`src/rtl/aw_w_packer.sv`:
```
// AXI4 AW/W to 77-bit write-forward stream packer: one command beat, then AWLEN+1 data beats.
// Define AW_W_PACKER_LEN_CHECK_EN to frame bursts by AWLEN and flag WLAST mismatches on LEN_ERR.
module aw_w_packer (
   input  logic        CLK,
   input  logic        RESETn,
   input  logic [35:0] AWADDR,
   input  logic [3:0]  AWID,
   input  logic [7:0]  AWLEN,
   input  logic [2:0]  AWSIZE,
   input  logic [1:0]  AWBURST,
   input  logic [3:0]  AWCACHE,
   input  logic [2:0]  AWPROT,
   input  logic [3:0]  AWQOS,
   input  logic        AWVALID,
   output logic        AWREADY,
   input  logic [63:0] WDATA,
   input  logic [7:0]  WSTRB,
   input  logic        WLAST,
   input  logic        WVALID,
   output logic        WREADY,
   output logic [76:0] DATAo,
   output logic        VALIDo,
   input  logic        READYo,
   output logic        LEN_ERR
);

   typedef enum logic [0:0] {StCmd, StData} state_e;

   state_e      state_q, state_d;
   logic [7:0]  cnt_q, cnt_d;
   logic        rdy_en_q;
   logic        out_valid_q, out_valid_d;
   logic [76:0] out_data_q, out_data_d;
   logic        len_err_q, len_err_d;

   logic        out_free;
   logic        aw_hs;
   logic        w_hs;
   logic        beat_final;
   logic        len_mismatch;
   logic [76:0] cmd_beat;
   logic [76:0] data_beat;

   // Output slot is reusable when empty or being drained this cycle.
   assign out_free = ~out_valid_q | READYo;

   assign AWREADY = (state_q == StCmd) & rdy_en_q & out_free;
   assign WREADY  = (state_q == StData) & out_free;
   assign aw_hs   = AWVALID & AWREADY;
   assign w_hs    = WVALID & WREADY;

`ifdef AW_W_PACKER_LEN_CHECK_EN
   assign beat_final   = (cnt_q == 8'd0);
   assign len_mismatch = (WLAST != beat_final);
`else
   assign beat_final   = WLAST;
   assign len_mismatch = 1'b0;
`endif

   assign cmd_beat  = {AWLEN, AWADDR, AWID, AWSIZE, AWBURST, AWCACHE, AWPROT, AWQOS, 13'd0};
   assign data_beat = {4'd0, WDATA, WSTRB, beat_final};

   always_comb begin
      state_d     = state_q;
      cnt_d       = cnt_q;
      out_valid_d = out_valid_q;
      out_data_d  = out_data_q;
      len_err_d   = len_err_q;

      if (out_free) begin
         out_valid_d = aw_hs | w_hs;
      end

      if (aw_hs) begin
         out_data_d = cmd_beat;
         cnt_d      = AWLEN;
         state_d    = StData;
      end else if (w_hs) begin
         out_data_d = data_beat;
         if (len_mismatch) begin
            len_err_d = 1'b1;
         end
         if (beat_final) begin
            state_d = StCmd;
         end else begin
            cnt_d = cnt_q - 8'd1;
         end
      end
   end

   always_ff @(posedge CLK or negedge RESETn) begin
      if (!RESETn) begin
         state_q     <= StCmd;
         cnt_q       <= 8'd0;
         rdy_en_q    <= 1'b0;
         out_valid_q <= 1'b0;
         out_data_q  <= 77'd0;
         len_err_q   <= 1'b0;
      end else begin
         state_q     <= state_d;
         cnt_q       <= cnt_d;
         rdy_en_q    <= 1'b1;
         out_valid_q <= out_valid_d;
         out_data_q  <= out_data_d;
         len_err_q   <= len_err_d;
      end
   end

   assign DATAo   = out_data_q;
   assign VALIDo  = out_valid_q;
   assign LEN_ERR = len_err_q;

endmodule

```
`config.mk`:
```
export PLATFORM = asap7
export DESIGN_NAME = aw_w_packer
export DESIGN_NICKNAME = d
export VERILOG_FILES = /design/src/rtl/aw_w_packer.sv
export SDC_FILE = /design/constraint.sdc
export NUM_CORES = 1
export LEC_CHECK = 0
export ABC_AREA = 1
export BUFFER_PORTS_ARGS = -buffer_cell BUFx4_ASAP7_75t_R
export CAP_MARGIN = 15
export CORE_MARGIN = 2
export CORE_UTILIZATION = 35
export CORNER = TC
export CTS_CLUSTER_SIZE = 30
export DETAILED_ROUTE_END_ITERATION = 10
export GPL_TIMING_DRIVEN = 1
export SLEW_MARGIN = 20
export SYNTH_ARGS = -nofsm -noshare
export SYNTH_HDL_FRONTEND = slang
export SYNTH_SLANG_ARGS = --single-unit
```
`constraint.sdc`:
```
# times in ps, capacitances in fF
create_clock -name CLK -period 610 [get_ports CLK]
set_input_delay 61 -clock CLK [delete_from_list [all_inputs] [get_ports CLK]]
set_output_delay 61 -clock CLK [all_outputs]
set_load 0.5 [all_outputs]
```
`asap7_excerpts/config.mk`:
```
# Some lines of asap7/config.mk
# The design's config.mk overrides what is set with ?=.
export DONT_USE_CELLS          = *x1p*_ASAP7* *xp*_ASAP7*
export DONT_USE_CELLS          += SDF* ICG*
export PLACE_DENSITY ?= 0.60
export MIN_ROUTING_LAYER       ?= M2
export MIN_CLK_ROUTING_LAYER   ?= M4
export MAX_ROUTING_LAYER       ?= M7
```
`asap7_excerpts/tech.lef`:
```
# Some lines of asap7/lef/asap7_tech_1x_201209.lef
LAYER M2
  TYPE ROUTING ;
  DIRECTION HORIZONTAL ;
  WIDTH 0.018 ;
  PITCH 0.045 0.036 ;
END M2
LAYER M3
  TYPE ROUTING ;
  DIRECTION VERTICAL ;
  PITCH 0.036 ;
  WIDTH 0.018 ;
END M3
LAYER M4
  TYPE ROUTING ;
  DIRECTION HORIZONTAL ;
  PITCH 0.048 ;
  WIDTH 0.024 ;
END M4
LAYER M5
  TYPE ROUTING ;
  DIRECTION VERTICAL ;
  PITCH 0.048 ;
  WIDTH 0.024 ;
END M5
LAYER M6
  TYPE ROUTING ;
  DIRECTION HORIZONTAL ;
  PITCH 0.064 ;
  WIDTH 0.032 ;
END M6
LAYER M7
  TYPE ROUTING ;
  DIRECTION VERTICAL ;
  PITCH 0.064 ;
  WIDTH 0.032 ;
  TYPE ROUTING ;
  DIRECTION VERTICAL ;
END M7
# Some lines of asap7/lef/asap7sc7p5t_28_R_1x_220121a.lef
SITE asap7sc7p5t
  CLASS CORE ;
  SIZE 0.054 BY 0.270 ;
END asap7sc7p5t
```
`asap7_excerpts/setRC.tcl`:
```
# Some lines of asap7/setRC.tcl
# kohm/um and fF/um, for estimates until the routed wires are extracted.
set_layer_rc -layer M2 -resistance 4.62311E-02 -capacitance 1.84542E-01
set_layer_rc -layer M3 -resistance 3.63251E-02 -capacitance 1.53955E-01
set_layer_rc -layer M4 -resistance 2.03083E-02 -capacitance 1.89434E-01
set_layer_rc -layer M5 -resistance 1.93005E-02 -capacitance 1.71593E-01
set_layer_rc -layer M6 -resistance 1.18619E-02 -capacitance 1.76146E-01
set_layer_rc -layer M7 -resistance 1.25311E-02 -capacitance 1.47030E-01
set_wire_rc -signal -resistance 3.23151E-02 -capacitance 1.73323E-01
set_wire_rc -clock -resistance 5.13971E-02 -capacitance 1.44549E-01
```
`asap7_excerpts/cells.lib`:
```
/* An excerpt, not the whole library; the values are those that the flow read. Cells: for some kinds
   of gate, the type with the most total area after synthesis of the first run. Some cells of the
   worst setup path after layout of the first run are included. Delay tables are given for some arcs
   of that path, cut to the rows and columns near its slews and loads. Where several tables fit an
   arc's edges, the slowest sets its delay; tables that set no delay on this path are left out. The
   other tables are samples, cut to their first index points. Units and nominal conditions, the same
   in each file, are given once. Everything else is left out. */
/* asap7/lib/NLDM/asap7sc7p5t_INVBUF_RVT_TT_nldm_220122.lib.gz */
library (asap7sc7p5t_INVBUF_RVT_TT_nldm_211120) {
  delay_model : table_lookup;
  capacitive_load_unit (1,ff);
  leakage_power_unit : "1pW";
  time_unit : "1ps";
  voltage_unit : "1V";
  nom_temperature : 25;
  nom_voltage : 0.7;
  operating_conditions (PVT_0P7V_25C) {
    process : 1;
    temperature : 25;
    voltage : 0.7;
  }
  lu_table_template (delay_template_7x7_x1) {
    variable_1 : input_net_transition;
    variable_2 : total_output_net_capacitance;
  }
  cell (BUFx3_ASAP7_75t_R) {
    area : 0.08748;
    pin (Y) {
      direction : output;
      function : "A";
      timing () {
        related_pin : "A";
        timing_sense : positive_unate;
        timing_type : combinational;
        cell_rise (delay_template_7x7_x1) {
          index_1 ("40, 80, 160");
          index_2 ("23.04, 46.08, 92.16");
          values ( \
            "55.5787, 85.9752, 146.954", \
            "62.842, 93.3083, 154.336", \
            "72.6131, 103.187, 164.469" \
          );
        }
      }
    }
    pin (A) {
      direction : input;
      capacitance : 0.62959;
    }
  }
  cell (INVx3_ASAP7_75t_R) {
    area : 0.0729;
    pin (Y) {
      direction : output;
      function : "!A";
      timing () {
        related_pin : "A";
        timing_sense : negative_unate;
        timing_type : combinational;
        cell_fall (delay_template_7x7_x1) {
          index_1 ("20, 40, 80");
          index_2 ("23.04, 46.08");
          values ( \
            "33.7908, 58.6813", \
            "40.9919, 65.9456", \
            "54.6368, 79.9239" \
          );
        }
      }
    }
    pin (A) {
      direction : input;
      capacitance : 1.76686;
    }
  }
}
/* asap7/lib/NLDM/asap7sc7p5t_OA_RVT_TT_nldm_211120.lib.gz */
library (asap7sc7p5t_OA_RVT_TT_nldm_211120) {
  lu_table_template (delay_template_7x7_x1) {
    variable_1 : input_net_transition;
    variable_2 : total_output_net_capacitance;
  }
  power_lut_template (power_template_7x7_x1) {
    variable_1 : input_transition_time;
    variable_2 : total_output_net_capacitance;
  }
  cell (OAI21x1_ASAP7_75t_R) {
    area : 0.11664;
    leakage_power () {
      value : 140.085;
    }
    pin (Y) {
      direction : output;
      function : "(!A1 * !A2) + (!B)";
      timing () {
        related_pin : "B";
        timing_sense : negative_unate;
        timing_type : combinational;
        when : "(!A1 * A2)";
        cell_fall (delay_template_7x7_x1) {
          index_1 ("10, 20, 40");
          index_2 ("1.44, 2.88, 5.76, 11.52");
          values ( \
            "11.8825, 16.1018, 24.424, 40.7615", \
            "15.0063, 19.373, 27.5656, 44.0847", \
            "19.4435, 25.0625, 34.3845, 50.7779" \
          );
        }
      }
      internal_power () {
        related_pin : "B";
        when : "(!A1 * A2)";
        rise_power (power_template_7x7_x1) {
          index_1 ("5, 10, 20");
          index_2 ("0.72, 1.44, 2.88");
          values ( \
            "0.340016, 0.343668, 0.349536", \
            "0.330112, 0.336726, 0.33913", \
            "0.325808, 0.327741, 0.335366" \
          );
        }
      }
    }
    pin (A1) {
      direction : input;
      capacitance : 1.1124;
    }
    pin (A2) {
      direction : input;
      capacitance : 0.952497;
    }
    pin (B) {
      direction : input;
      capacitance : 1.25069;
    }
  }
}
/* asap7/lib/NLDM/asap7sc7p5t_SEQ_RVT_TT_nldm_220123.lib */
library (asap7sc7p5t_SEQ_RVT_TT_nldm_220123) {
  lu_table_template (delay_template_7x7) {
    variable_1 : input_net_transition;
    variable_2 : total_output_net_capacitance;
  }
  power_lut_template (passive_power_template_7x1) {
    variable_1 : input_transition_time;
  }
  cell (DFFASRHQNx1_ASAP7_75t_R) {
    area : 0.37908;
    leakage_power () {
      value : 288.555;
    }
    pin (QN) {
      direction : output;
      function : "IQN";
      timing () {
        related_pin : "CLK";
        timing_sense : non_unate;
        timing_type : rising_edge;
        cell_fall (delay_template_7x7) {
          index_1 ("10, 20, 40");
          index_2 ("1.44, 2.88");
          values ( \
            "59.8579, 68.9454", \
            "63.2169, 72.3062", \
            "68.8819, 77.9739" \
          );
        }
      }
    }
    pin (CLK) {
      direction : input;
      capacitance : 0.462899;
      internal_power () {
        when : "(!D * !RESETN * !SETN * !QN)";
        rise_power (passive_power_template_7x1) {
          index_1 ("5, 10");
          values ( \
            "0.267014, 0.264108" \
          );
        }
      }
    }
    pin (D) {
      direction : input;
      capacitance : 0.561679;
    }
    pin (RESETN) {
      direction : input;
      capacitance : 0.73979;
    }
    pin (SETN) {
      direction : input;
      capacitance : 1.07945;
    }
    ff (IQN,IQNN) {
      clear : "!SETN";
      clocked_on : "CLK";
      next_state : "!D";
      preset : "!RESETN";
    }
  }
}
/* asap7/lib/NLDM/asap7sc7p5t_SIMPLE_RVT_TT_nldm_211120.lib.gz */
library (asap7sc7p5t_SIMPLE_RVT_TT_nldm_211120) {
  lu_table_template (delay_template_7x7_x1) {
    variable_1 : input_net_transition;
    variable_2 : total_output_net_capacitance;
  }
  cell (NAND2x2_ASAP7_75t_R) {
    area : 0.1458;
    pin (Y) {
      direction : output;
      function : "(!A) + (!B)";
      timing () {
        related_pin : "A";
        timing_sense : negative_unate;
        timing_type : combinational;
        cell_rise (delay_template_7x7_x1) {
          index_1 ("80, 160, 320");
          index_2 ("5.76, 11.52, 23.04");
          values ( \
            "43.8463, 58.3173, 81.7271", \
            "60.3941, 80.5302, 110.895", \
            "84.3181, 111.403, 153.341" \
          );
        }
      }
    }
    pin (A) {
      direction : input;
      capacitance : 1.92205;
    }
    pin (B) {
      direction : input;
      capacitance : 2.03952;
    }
  }
  cell (NOR2x2_ASAP7_75t_R) {
    area : 0.1458;
    pin (Y) {
      direction : output;
      function : "(!A * !B)";
      timing () {
        related_pin : "B";
        timing_sense : negative_unate;
        timing_type : combinational;
        cell_rise (delay_template_7x7_x1) {
          index_1 ("40, 80");
          index_2 ("2.88, 5.76, 11.52, 23.04");
          values ( \
            "20.4957, 27.949, 39.6375, 62.1807", \
            "26.5314, 36.6688, 52.0416, 75.9927" \
          );
        }
      }
    }
    pin (A) {
      direction : input;
      capacitance : 1.93079;
    }
    pin (B) {
      direction : input;
      capacitance : 2.05083;
    }
  }
  cell (NOR3x1_ASAP7_75t_R) {
    area : 0.16038;
    leakage_power () {
      value : 93.686;
    }
    pin (Y) {
      direction : output;
      function : "(!A * !B * !C)";
    }
    pin (A) {
      direction : input;
      capacitance : 1.31584;
    }
    pin (B) {
      direction : input;
      capacitance : 1.27821;
    }
    pin (C) {
      direction : input;
      capacitance : 1.2352;
    }
  }
}
```
======== Word level (Yosys, flattened, before mapping) ========
Cells that the tools add are included.
word-level totals
  bits in registers ....................... 80
  input bits .............................. 142
cells by class
  muxes and demuxes ....................... 5
  bitwise logic cells ..................... 9
  reductions and logical operators ........ 3
operator list
  operator           count
  $mux 77            2
  $and 1x1->1        5
  $reduce_bool 2->1  2
  $mux 1             3
  $not 1->1          2
  $or 1x1->1         2
  $reduce_and 2->1   1

======== Logic depth before layout (Yosys ltp) ========
Gate-level depths: netlist of the first run.
  word-level depth ........................ 6
  depth in mapped cells ................... 7
  mapped depth without buffers ............ 7

======== Worst setup path before layout of the first run ========
Ideal clock, no wire load.
  kind .................................... reg2reg
  start point ............................. reg out_valid_q (netlist: VALIDo)
  end point ............................... reg out_data_q[17] (netlist: DATAo[17])
  arrival time ............................ 248.3 ps
  setup slack ............................. 334.8 ps
  stages on the path, launching flop included .. 7
  period minus slack after synthesis ...... 275.2 ps
  path through ............................ DFFASRHQNx1 -> NOR2x1 -> NOR2x2 -> NAND2x2 -> NAND2x2 -> BUFx2 -> OAI21x1
between the ends
  longest elaborated chain between the ends .. 5
RTL lines
  item                                          line  RTL
  start: declaration                            32    logic out_valid_q, out_valid_d;
  start signal: assignment                      103   out_valid_q <= out_valid_d;
  $not 1->1 (*)                                 45    assign out_free = ~out_valid_q | READYo;
  $or 1x1->1 (*)                                45
  $and 1x1->1 (*)                               47    assign AWREADY = (state_q == StCmd) & rdy_en_q & out_free;
  named net AWREADY                             15    output logic AWREADY,
  $and 1x1->1 (*)                               49    assign aw_hs = AWVALID & AWREADY;
  $mux 77 or $reduce_bool 2->1 (tied branches)  --
  end signal: assignment                        104   out_data_q <= out_data_d;
  end: declaration                              33    logic [76:0] out_data_q, out_data_d;
Mark *: on every way through the listed nets, which the timed path passes. The rest lies on a longest branch.
A chain may end at the register's enable or synchronous reset.

======== Final worst setup path of the first run ========
  start point ............................. reg state_q
  end point ............................... reg out_data_q[35] (netlist: DATAo[35])
between the ends
  longest elaborated chain between the ends .. 5
RTL lines
  item                                          line  RTL
  start: declaration                            29    state_e state_q, state_d;
  start signal: assignment                      93    state_q <= StCmd;
  start signal: assignment                      100   state_q <= state_d;
  $not 1->1                                     47
  $and 1x1->1 (2 in a row)                      47
  $and 1x1->1                                   49
  $mux 77 or $reduce_bool 2->1 (tied branches)  --
Parallel ways exist; a longest one is shown, timed or not.

======== The excerpt's cells in the synthesized netlist of the first run ========
cells by type
  cell type                      count  area (um^2)
  DFFASRHQNx1                    80     30.326
  OAI21x1                        69     8.048
  NOR3x1                         46     7.377
  BUFx3                          8      0.700
  NOR2x2                         3      0.437
  NAND2x2                        2      0.292
  INVx3                          1      0.073
  types not in the excerpt (11)  293    22.264
  total                          502    69.517

======== Worst setup path after layout of the first run, arc by arc ========
Loads are pin plus wire capacitance. Wire resistance can move a delay away from a plain table lookup.
launch
  kind .................................... reg2reg
  clock arrival at the launching flip-flop .. 63.6 ps
arcs
  cell type    arc      edges       wire delay to the input (ps)  slew at the input (ps)  fanout  load (fF)  arc delay (ps)  output arrival (ps)
  DFFASRHQNx1  CLK->QN  rise->fall  0.0                           24.1                    2       1.80       66.6            130.1
  INVx1        A->Y     fall->rise  0.1                           30.8                    3       3.00       25.3            155.6
  OAI21x1      B->Y     rise->fall  0.3                           33.1                    4       5.64       31.5            187.4
  NOR2x2       B->Y     fall->rise  0.3                           43.7                    9       10.89      38.5            226.2
  INVx3        A->Y     rise->fall  2.4                           59.3                    27      36.12      58.7            287.2
  NAND2x2      A->Y     fall->rise  5.3                           98.5                    12      13.14      65.4            357.9
  BUFx3        A->Y     rise->rise  4.6                           85.1                    35      38.89      75.9            438.4
  OAI21x1      A2->Y    rise->fall  16.6                          139.2                   1       0.89       22.5            477.5
at the end point
  arrival time ............................ 477.7 ps
  data required time ...................... 664.0 ps
  setup slack ............................. 186.3 ps

==> impl_summary.log, run 1 <==
INFO  metric sort_of_element_at_the_start_of_the_critical_path = flip-flop
INFO  metric cts-resized-gates = 0
INFO  metric grt_pass1_vias = 5134
INFO  metric timing_worst_setup_path_type = flip-flop to flip-flop
INFO  metric synth.lib_cells_used.distinct = 18
INFO  metric remaining_drc_errors = 0
INFO  metric min_delay_worst_endpoint = DATAo[3]
INFO  metric layout-drive-gt1-share = 31.7%
INFO  metric routedWlPerCell = 2.12 um
INFO  metric flow.area_growth_from_synthesis = 42.9%
INFO  metric max_stage_delay = 76 ps
INFO  metric place_hpwl = 1.56 mm
INFO  metric critPathCaptureType = flip-flop
INFO  metric synth-seq-area-share = 43.6%
INFO  metric insertedDiodeCount = 0
INFO  metric ir_drop = 2.01 mV
INFO  metric ioPinCount = 223
INFO  metric timing.slew.headroom = 22.9%
INFO  metric cellLeakagePower = 69.6 nW
INFO  metric worstRegToRegCells = 7
INFO  metric flip_flop_and_latch_count_after_synthesis = 80
INFO  metric postRouteWirelength = 1.91 mm
INFO  metric layout_common_cells = 230 x BUFx4, 159 x INVx1, 81 x TIEHIx1, 80 x DFFASRHQNx1, 69 x OAI21x1
INFO  metric groute.usage.overall = 7.11%
INFO  metric cts.sink_count = 80
INFO  metric rrSetupSlack = 186 ps
INFO  metric die-area = 327 sq um
INFO  metric cts.repair_timing.setup_buffer_count = 0
INFO  metric die_h = 18.1 um
INFO  metric tritoncts = built
INFO  metric core_region_area = 193 sq um
INFO  metric power.density_cell_area = 8490 mW/mm^2
INFO  metric cp_slowest_cell = BUFx3
INFO  metric min-delay-start = WSTRB[2]
INFO  metric rsz0062_at_grt = no
INFO  metric final_nets = 937
INFO  metric fin_crit = 424 ps
INFO  metric numCtsBuffers = 9
INFO  metric timing.setup.tns = 0 ps
INFO  metric worst_r2r_endpoint = DATAo[35]
INFO  metric viasPerCell = 5.78
INFO  metric ant_nets_after_route = 0
INFO  metric numPortBuffers = 221
INFO  metric rows = 51
INFO  metric cts-root-buf = BUFx4
INFO  metric synthCells = 502
INFO  metric hold_slack = 20.9 ps
INFO  metric clk_transition_reported_paths = 24 ps
INFO  metric first_pass_iters = 4
INFO  metric cts_stage_hold_buffer_count = 0
INFO  metric final.period_utilization = 69.5%
INFO  metric arrival = 478 ps
INFO  metric final.setup_skew = 4.62 ps
INFO  metric dominantRegCellSynth = DFFASRHQNx1
INFO  metric fmax = 2.36 GHz
INFO  metric clock_tree.htree_level_count = 3
INFO  metric drt_iter0_markers = 84
INFO  metric gp_congestion = 0.559
INFO  metric worst-slew-pin-transition = 247 ps
INFO  metric floorplan.die.width = 18.1 um
INFO  metric vias = 5207
INFO  metric max_cap_viol_count = 0
INFO  metric synthesis.yosys.warnings = 1
INFO  metric layout.cells.most_common = BUFx4
INFO  metric globalRouteOverflowTotal = 0
INFO  metric critical_path.cell_chain = INVx1 -> OAI21x1 -> NOR2x2 -> INVx3 -> NAND2x2 -> BUFx3 -> OAI21x1
INFO  metric crit-reg2reg-launch = state_q
INFO  metric insertion_delay_to_the_later_sink_of_the_worst_skew_pair = 64 ps
INFO  metric cts.path.max_buffers = 2
INFO  metric synth_area = 69.5 sq um
INFO  metric timing.hold.worst.class = primary input to flip-flop
INFO  metric outcome = finished, final reports clean
INFO  metric postSynth.asyncResetShare = 100%
INFO  metric syn-mean-instance-area = 0.138 sq um
INFO  metric cell_seen_most_often_among_critical_path_stages = OAI21x1
INFO  metric final-hold-violation-count = 0
INFO  metric wire_length_of_the_first_global_routing_pass = 2.92 mm
INFO  metric slew_violations = 0
INFO  metric grt_max_degree = 81
INFO  metric cp_max_fo = 35
INFO  metric critical_path_required = 664 ps
INFO  metric final-setup-viol-count = 0
INFO  metric worst_hold_path_cells = 3
INFO  metric effective_utilization_at_floorplan = 36.0%
power by group:
group	total, W	internal (W)	switching [W]	leakage, nW
clock network	0.0000958	0.0000447	0.0000510	1.98
registers	0.000309	0.000257	0.0000517	13.6
logic	0.000439	0.000222	0.000217	54.0
cells by family after synthesis:
| group | count (synthesis) | share of synthesized area [%] |
|---|---|---|
| AND/OR/NAND/NOR | 92 | 19.0 |
| flip-flops | 80 | 43.6 |
| buffers and inverters | 189 | 13.3 |
| other | 2 | 0.126 |
| AO/OA/AOI/OAI | 139 | 24.0 |
routing by layer:
layer / global-route usage (%) / routed length, um / share of wire [%] / up-vias
M1: - / - / - / 2043
M2: 15.0 / 702 / 37 / 2704
M3: 12.7 / 806 / 42 / 335
M4: 4.75 / 270 / 14 / 125
M5: 2.86 / 130 / 6.8 / 0
M6: 0 / 0 / 0 / 0
M7: 0 / 0 / 0 / -
cell usage after synthesis, types with 2 or more instances:
cell / instances / area share, %
INVx1: 160 / 10
DFFASRHQNx1: 80 / 44
OAI21x1: 69 / 12
AOI21x1: 53 / 8.9
NOR3x1: 46 / 11
NAND3x1: 21 / 4.8
BUFx2: 19 / 2.0
OAI22x1: 16 / 3.4
NAND2x1: 11 / 1.4
NOR2x1: 9 / 1.1
BUFx3: 8 / 1.0
NOR2x2: 3 / 0.63
NAND2x2: 2 / 0.42
final cells by class:
| type | instances | area, sq um |
|---|---|---|
| tap | 102 | 2.97 |
| sequential | 80 | 30.3 |
| clock buffer | 13 | 1.47 |
| multi-input combinational | 231 | 29.9 |
| timing repair buffer | 229 | 23.8 |
| fill | 1059 | 94.0 |
| clock inverter | 2 | 0.146 |
| inverter | 162 | 7.14 |
| tie | 82 | 3.59 |
how the worst max path moves through the flow:
stage	startpoint	endpoint	slack (ps)
6_report	state_q	DATAo[35]	186
5_1_grt	state_q	DATAo[35]	168
3_3_place_gp	READYo	DATAo[35]	203
3_5_place_dp	READYo	DATAo[38]	196
4_1_cts	VALIDo	WREADY	191
2_1_floorplan	VALIDo	DATAo[17]	335
per-stage QoR:
stage	cell area [sq um]	utilization, %	total power, W	instances	setup slack [ps]
global placement	97.1	50.2	0.000746	884	203
floorplan	73.0	-	0.000555	582	335
global route	99.3	51.4	0.000884	901	168
CTS	98.7	51.0	0.000845	899	191
finish	99.3	51.4	0.000843	901	186
detailed placement	97.1	50.2	0.000750	884	196
sequential cells by signal, indices dropped and copies added, names as in the netlist:
register and cells:
DATAo 77, VALIDo 1, rdy_en_q 1, state_q 1
critical path, delay by kind of cell, from the launching register on:
family / cells / cell delay [ps]
buffers and inverters: 3 / 160
and+or+nand+nor: 2 / 104
DFF: 1 / 67
AOI/OAI and AO/OA: 2 / 54
Power figures use the tool's default switching activity.
==> inputs of run 2 (changes only) <==
- clock period: 610 -> 350 ps (I/O delays scaled with it)
==> impl_summary.log, run 2 (synthesis gave the netlist of run 1 again) <==
INFO  metric layout_common_cells = 230 x BUFx4, 159 x INVx1, 81 x TIEHIx1, 80 x DFFASRHQNx1, 79 x BUFx2
INFO  metric flow.area_growth_from_synthesis = 51.3%
INFO  metric sort_of_element_at_the_start_of_the_critical_path = flip-flop
INFO  metric worst-slew-pin-transition = 219 ps (-27.2 ps)
INFO  metric first_pass_iters = 4 (unchanged)
INFO  metric cell_seen_most_often_among_critical_path_stages = INVx1
INFO  metric rrSetupSlack = 34 ps (-152 ps)
INFO  metric timing_worst_setup_path_type = flip-flop to output pin
INFO  metric grt_pass1_vias = 5691 (+11%)
INFO  metric effective_utilization_at_floorplan = 36.0% (unchanged)
INFO  metric remaining_drc_errors = 0 (unchanged)
INFO  metric vias = 5704 (+9.5%)
INFO  metric cts.path.max_buffers = 2 (unchanged)
INFO  metric final-hold-violation-count = 0 (unchanged)
INFO  metric placed_cells_incl_taps = 888 (+0.45%)
INFO  metric ir_drop = 4.25 mV (+110%)
INFO  metric fin_crit = 329 ps
INFO  metric max_cap_viol_count = 0 (unchanged)
INFO  metric cts-root-buf = BUFx4
INFO  metric rows = 51 (unchanged)
INFO  metric wire_length_of_the_first_global_routing_pass = 3.12 mm (+6.8%)
INFO  metric floorplan.die.width = 18.1 um (unchanged)
INFO  metric nFillCells = 1015 (-4.2%)
INFO  metric grt_max_degree = 81 (unchanged)
INFO  metric seqCellArea = 30.3 sq um (unchanged)
INFO  metric numCtsBuffers = 9 (unchanged)
INFO  metric ant_nets_after_route = 0 (unchanged)
INFO  metric critPathLaunch = state_q
INFO  metric cellLeakagePower = 75.3 nW (+8.2%)
INFO  metric cts.repair_timing.setup_buffer_count = 0 (unchanged)
INFO  metric layout-drive-gt1-share = 38.0% (+6.3 points)
INFO  metric tritoncts = built
INFO  metric final-setup-viol-count = 0 (unchanged)
INFO  metric slew_violations = 0 (unchanged)
INFO  metric groute.usage.overall = 7.55% (+0.44 points)
INFO  metric clk_transition_reported_paths = 25 ps (about the same)
INFO  metric place_hpwl = 1.59 mm (+1.9%)
INFO  metric numPortBuffers = 221 (unchanged)
INFO  metric endpoint_of_the_most_critical_setup_path = WREADY
INFO  metric globalRouteOverflowTotal = 0 (unchanged)
INFO  metric power.density_cell_area = 14200 mW/mm^2 (+68%)
INFO  metric final.setup_skew = 3.51 ps (-1.12 ps)
INFO  metric cp_max_fo = 47 (+34%)
INFO  metric hold_slack = 9.17 ps (-11.7 ps)
INFO  metric viasPerCell = 5.81 (+0.51%)
INFO  metric cts.sink_count = 80 (unchanged)
INFO  metric postRouteWirelength = 2.03 mm (+6.3%)
INFO  metric final.period_utilization = 93.9%
INFO  metric routedWlPerCell = 2.07 um (-2.5%)
INFO  metric timing.slew.headroom = 31.4% (+8.5 points)
INFO  metric arrival = 294 ps (-184 ps)
INFO  metric timing.setup.tns = 0 ps (unchanged)
INFO  metric multiInputGateArea = 29.9 sq um (unchanged)
INFO  metric max_stage_delay = 68 ps (-8 ps)
INFO  metric worstRegToRegCells = 8 (+1)
INFO  metric clock_tree.htree_level_count = 3 (unchanged)
INFO  metric cp_slowest_cell = DFFASRHQNx1
INFO  metric rsz0062_at_grt = no
INFO  metric outcome = finished, final reports clean
INFO  metric die-area = 327 sq um (unchanged)
INFO  metric die_h = 18.1 um (unchanged)
INFO  metric insertedDiodeCount = 0 (unchanged)
INFO  metric fmax = 3.04 GHz
INFO  metric crit-reg2reg-launch = VALIDo
INFO  metric critical_path.cell_chain = INVx1 -> OAI21x1 -> BUFx8 -> INVx1 -> BUFx4
INFO  metric critPathCaptureType = output pin
INFO  metric gp_congestion = 0.558 (-0.23%)
INFO  metric worst_r2r_endpoint = DATAo[70]
INFO  metric insertion_delay_to_the_later_sink_of_the_worst_skew_pair = 64 ps (about the same)
INFO  metric layout.cells.most_common = BUFx4
INFO  metric max_ffs_per_register = 77 (unchanged)
INFO  metric dp_worst_setup_slack = 55.6 ps (-140 ps)
INFO  metric drt_iter0_markers = 80 (-4.8%)
INFO  metric layout_setup_ws = 21.4 ps (-165 ps)
INFO  metric final_nets = 1017 (+8.5%)
INFO  metric final-instance-count-excl-fill = 982 (+9.0%)
INFO  metric ioPinCount = 223 (unchanged)
INFO  metric core_region_area = 193 sq um (unchanged)
INFO  metric critical_path_required = 315 ps (-349 ps)
INFO  metric timing.hold.worst.class = primary input to async pin
==> run 2: cell count changes in the layout (fill, tap and decap cells not counted) <==
cell,change
BUFx2,+77
BUFx3,-1
BUFx6f,+3
INVx4,+2
BUFx16f,-2
BUFx8,+2
==> run 2: how the worst min path moves through the flow <==
stage              start   endpoint  slack (ps)  cells past startpoint
3_3_place_gp    DATAo[6]   DATAo[6]          56                      1
5_1_grt         AWLEN[5]  DATAo[74]           6                      4
3_5_place_dp   DATAo[75]  DATAo[75]          56                      1
6_report          RESETn  DATAo[37]           9                      2
2_1_floorplan     RESETn   DATAo[0]          14                      0
4_1_cts         WSTRB[5]   DATAo[6]           8                      4
==> run 2: power breakdown <==
part	switching (W)	leakage [nW]	internal, W
clock	0.0000976	2.05	0.0000755
combinational	0.000387	59.6	0.000398
sequential	0.0000906	13.6	0.000448
==> run 2: area by class of cell <==
| class | instances | share of cell area (%) |
|---|---|---|
| sequential | 80 | 28.8 |
| multi-input combinational | 231 | 28.4 |
| timing repair buffer | 309 | 28.1 |
| inverter | 162 | 6.79 |
| tie | 82 | 3.41 |
| tap | 102 | 2.83 |
| clock buffer | 12 | 1.30 |
| clock inverter | 4 | 0.305 |
==> run 2: metal layers <==
layer / share of wire [%] / global-route usage (%) / wire (um)
M7: 0 / 0 / 0
M6: 0 / 0 / 0
M5: 7.4 / 3.48 / 151
M4: 11 / 3.87 / 232
M3: 43 / 13.6 / 878
M2: 38 / 16.5 / 767
==> run 2: critical path, delay by kind of cell, from the launching register on <==
family	cells	cell delay, ps
AO/OA/AOI/OAI	1	23
buffers and inverters	4	128
flip-flops	1	68
==> run 2: stage by stage <==
stage	util [%]	power (W)	area (sq um)
final	54.4	0.00150	105
after global routing	54.4	0.00157	105
after CTS	54.3	0.00152	105
after detailed placement	50.6	0.00132	97.8
after global placement	50.6	0.00131	97.8
after floorplan	-	0.000966	73.0
==> run 2: timing repair <==
item | 4_1_cts | 5_1_grt
endpoints found under the setup margin | 0 | 1
hold endpoints to repair | 71 | 1
hold buffers | 77 | 1
gates resized for setup | 0 | 1
==> inputs of run 3 (changes only) <==
- CORE_ASPECT_RATIO: not set -> 1.2
==> impl_summary.log, run 3 (synthesis gave the netlist of run 1 again) <==
INFO  metric outcome = finished, final reports clean
INFO  metric tritoncts = built
INFO  metric viasPerCell = 5.69 (-2.0%)
INFO  metric remaining_drc_errors = 0 (unchanged)
INFO  metric cp_max_fo = 47 (unchanged)
INFO  metric core_region_area = 194 sq um (about the same)
INFO  metric effective_utilization_at_floorplan = 35.9% (about the same)
INFO  metric die_h = 19.4 um (+7.4%)
INFO  metric slew_violations = 0 (unchanged)
INFO  metric fmax = 3.03 GHz (-0.33%)
INFO  metric insertion_delay_to_the_later_sink_of_the_worst_skew_pair = 63 ps (about the same)
INFO  metric arrival = 295 ps (about the same)
INFO  metric sort_of_element_at_the_start_of_the_critical_path = flip-flop
INFO  metric grt_max_degree = 81 (unchanged)
INFO  metric grt_pass1_vias = 5728 (+0.65%)
INFO  metric nFillCells = 1046 (+3.1%)
INFO  metric vias = 5643 (-1.1%)
INFO  metric ioPinCount = 223 (unchanged)
INFO  metric max_ffs_per_register = 77 (unchanged)
INFO  metric max_cap_viol_count = 0 (unchanged)
INFO  metric cellLeakagePower = 74.5 nW (-1.0%)
INFO  metric critPathCaptureType = output pin
INFO  metric worst_r2r_endpoint = DATAo[64]
INFO  metric final-hold-violation-count = 0 (unchanged)
INFO  metric finalPower = 0.00149 W (-0.71%)
INFO  metric flow.area_growth_from_synthesis = 51.2% (about the same)
INFO  metric floorplan.die.width = 16.9 um (-6.8%)
INFO  metric gp_congestion = 0.552 (-1.0%)
INFO  metric final.setup_skew = 3.67 ps (+0.166 ps)
INFO  metric postRouteWirelength = 2.01 mm (-1.1%)
INFO  metric die-area = 328 sq um (+0.14%)
INFO  metric cts.sink_count = 80 (unchanged)
INFO  metric cts-resized-gates = 0 (unchanged)
INFO  metric groute.usage.overall = 7.43% (-0.13 points)
INFO  metric clk_transition_reported_paths = 26 ps (about the same)
INFO  metric timing_worst_setup_path_type = flip-flop to output pin
INFO  metric cts.path.max_buffers = 2 (unchanged)
INFO  metric rrSetupSlack = 34 ps (about the same)
INFO  metric final.period_utilization = 94.2% (+0.31 points)
INFO  metric timing.hold.worst.class = primary input to async pin
INFO  metric routedWlPerCell = 2.03 um (-2.0%)
INFO  metric layout-drive-gt1-share = 37.9% (-0.071 points)
INFO  metric wire_length_of_the_first_global_routing_pass = 3.11 mm (-0.45%)
INFO  metric first_pass_iters = 4 (unchanged)
INFO  metric final_nets = 1016 (-0.098%)
INFO  metric timing.slew.headroom = 28.1% (-3.3 points)
INFO  metric rows = 56 (+9.8%)
INFO  metric clock_tree.htree_level_count = 3 (unchanged)
INFO  metric ant_nets_after_route = 0 (unchanged)
INFO  metric numPortBuffers = 221 (unchanged)
INFO  metric fin_crit = 330 ps (+1.10 ps)
INFO  metric layout.cells.most_common = BUFx4
INFO  metric timing.setup.tns = 0 ps (unchanged)
INFO  metric critical_path_required = 315 ps (about the same)
INFO  metric worst-slew-pin-transition = 230 ps (+10.7 ps)
INFO  metric final-instance-count-excl-fill = 991 (+0.92%)
INFO  metric cts-root-buf = BUFx4
INFO  metric final-setup-viol-count = 0 (unchanged)
INFO  metric ir_drop = 4.87 mV (+15%)
INFO  metric power.density_cell_area = 14200 mW/mm^2 (-0.63%)
INFO  metric numCtsBuffers = 9 (unchanged)
INFO  metric crit-reg2reg-launch = VALIDo
INFO  metric placed_cells_incl_taps = 897 (+1.0%)
INFO  metric layout_common_cells = 230 x BUFx4, 159 x INVx1, 81 x TIEHIx1, 80 x DFFASRHQNx1, 80 x BUFx2
INFO  metric globalRouteOverflowTotal = 0 (unchanged)
INFO  metric drt_iter0_markers = 70 (-13%)
INFO  metric hold_slack = 8.39 ps (-0.783 ps)
INFO  metric place_hpwl = 1.63 mm (+2.1%)
INFO  metric insertedDiodeCount = 0 (unchanged)
INFO  metric rsz0062_at_grt = no
INFO  metric cts.repair_timing.setup_buffer_count = 0 (unchanged)
INFO  metric worstRegToRegCells = 8 (unchanged)
[run 3: cell count changes in the layout (fill, tap and decap cells not counted), sizes merged]
cell | previous run | this run
BUF | 321 | 320
[run 3: metrics by stage]
step / util [%] / setup WS, ps / instance area, sq um
global placement: 50.5 / 56.9 / 97.8
global route: 54.3 / 0.715 / 105
floorplan: - / 74.8 / 73.0
detailed placement: 50.5 / 50.8 / 97.8
CTS: 54.2 / 14.9 / 105
finish: 54.3 / 20.3 / 105
[run 3: final cells by class]
| type | instances | area, sq um | area share, % |
|---|---|---|---|
| flip-flops and latches | 80 | 30.3 | 28.9 |
| multi-input cells | 231 | 29.9 | 28.4 |
| repair buffers | 308 | 29.3 | 27.8 |
| inverters | 162 | 7.14 | 6.80 |
| tie cells | 82 | 3.59 | 3.41 |
| well taps | 112 | 3.27 | 3.11 |
| clock buffers | 12 | 1.27 | 1.21 |
| clock inverters | 4 | 0.335 | 0.319 |
[run 3: repair_timing]
item / 4_1_cts / 5_1_grt
endpoints found under the setup margin: 0 / 0
hold endpoints to repair: 69 / 5
hold buffers: 76 / 2
[run 3: routing by layer]
layer  wire [um]  part of all wire (%)  global-route usage [%]  vias up
M7             0                     0                       0        -
M6             0                     0                       0        4
M5           175                   8.7                    4.04        6
M4           214                    11                    3.60      128
M3           928                    46                    14.4      349
M2           688                    34                    14.5     2954
M1             -                     -                       -     2202
[run 3: power by group]
group / switching (W) / leakage, nW / total, W / internal (W)
Sequential: 0.0000912 / 13.6 / 0.000539 / 0.000448
Clock: 0.0000959 / 1.90 / 0.000165 / 0.0000692
Combinational: 0.000387 / 59.0 / 0.000783 / 0.000395
Total: 0.000575 / 74.5 / 0.00149 / 0.000912
[run 3: how the worst max path moves through the flow]
stage             from   endpoint  slack (ps)  cells after the start
2_1_floorplan   VALIDo  DATAo[17]          75                      6
3_3_place_gp    VALIDo  DATAo[70]          57                      6
3_5_place_dp    VALIDo  DATAo[64]          51                      7
4_1_cts        state_q     WREADY          15                      5
5_1_grt        state_q     WREADY         0.7                      5
6_report       state_q     WREADY          20                      5
[run 3: critical path: stages, from the launching register on]
cell	delay, ps
DFFASRHQNx1	66
INVx1	26
OAI21x1	25
BUFx6f	42
INVx1	23
BUFx4	28
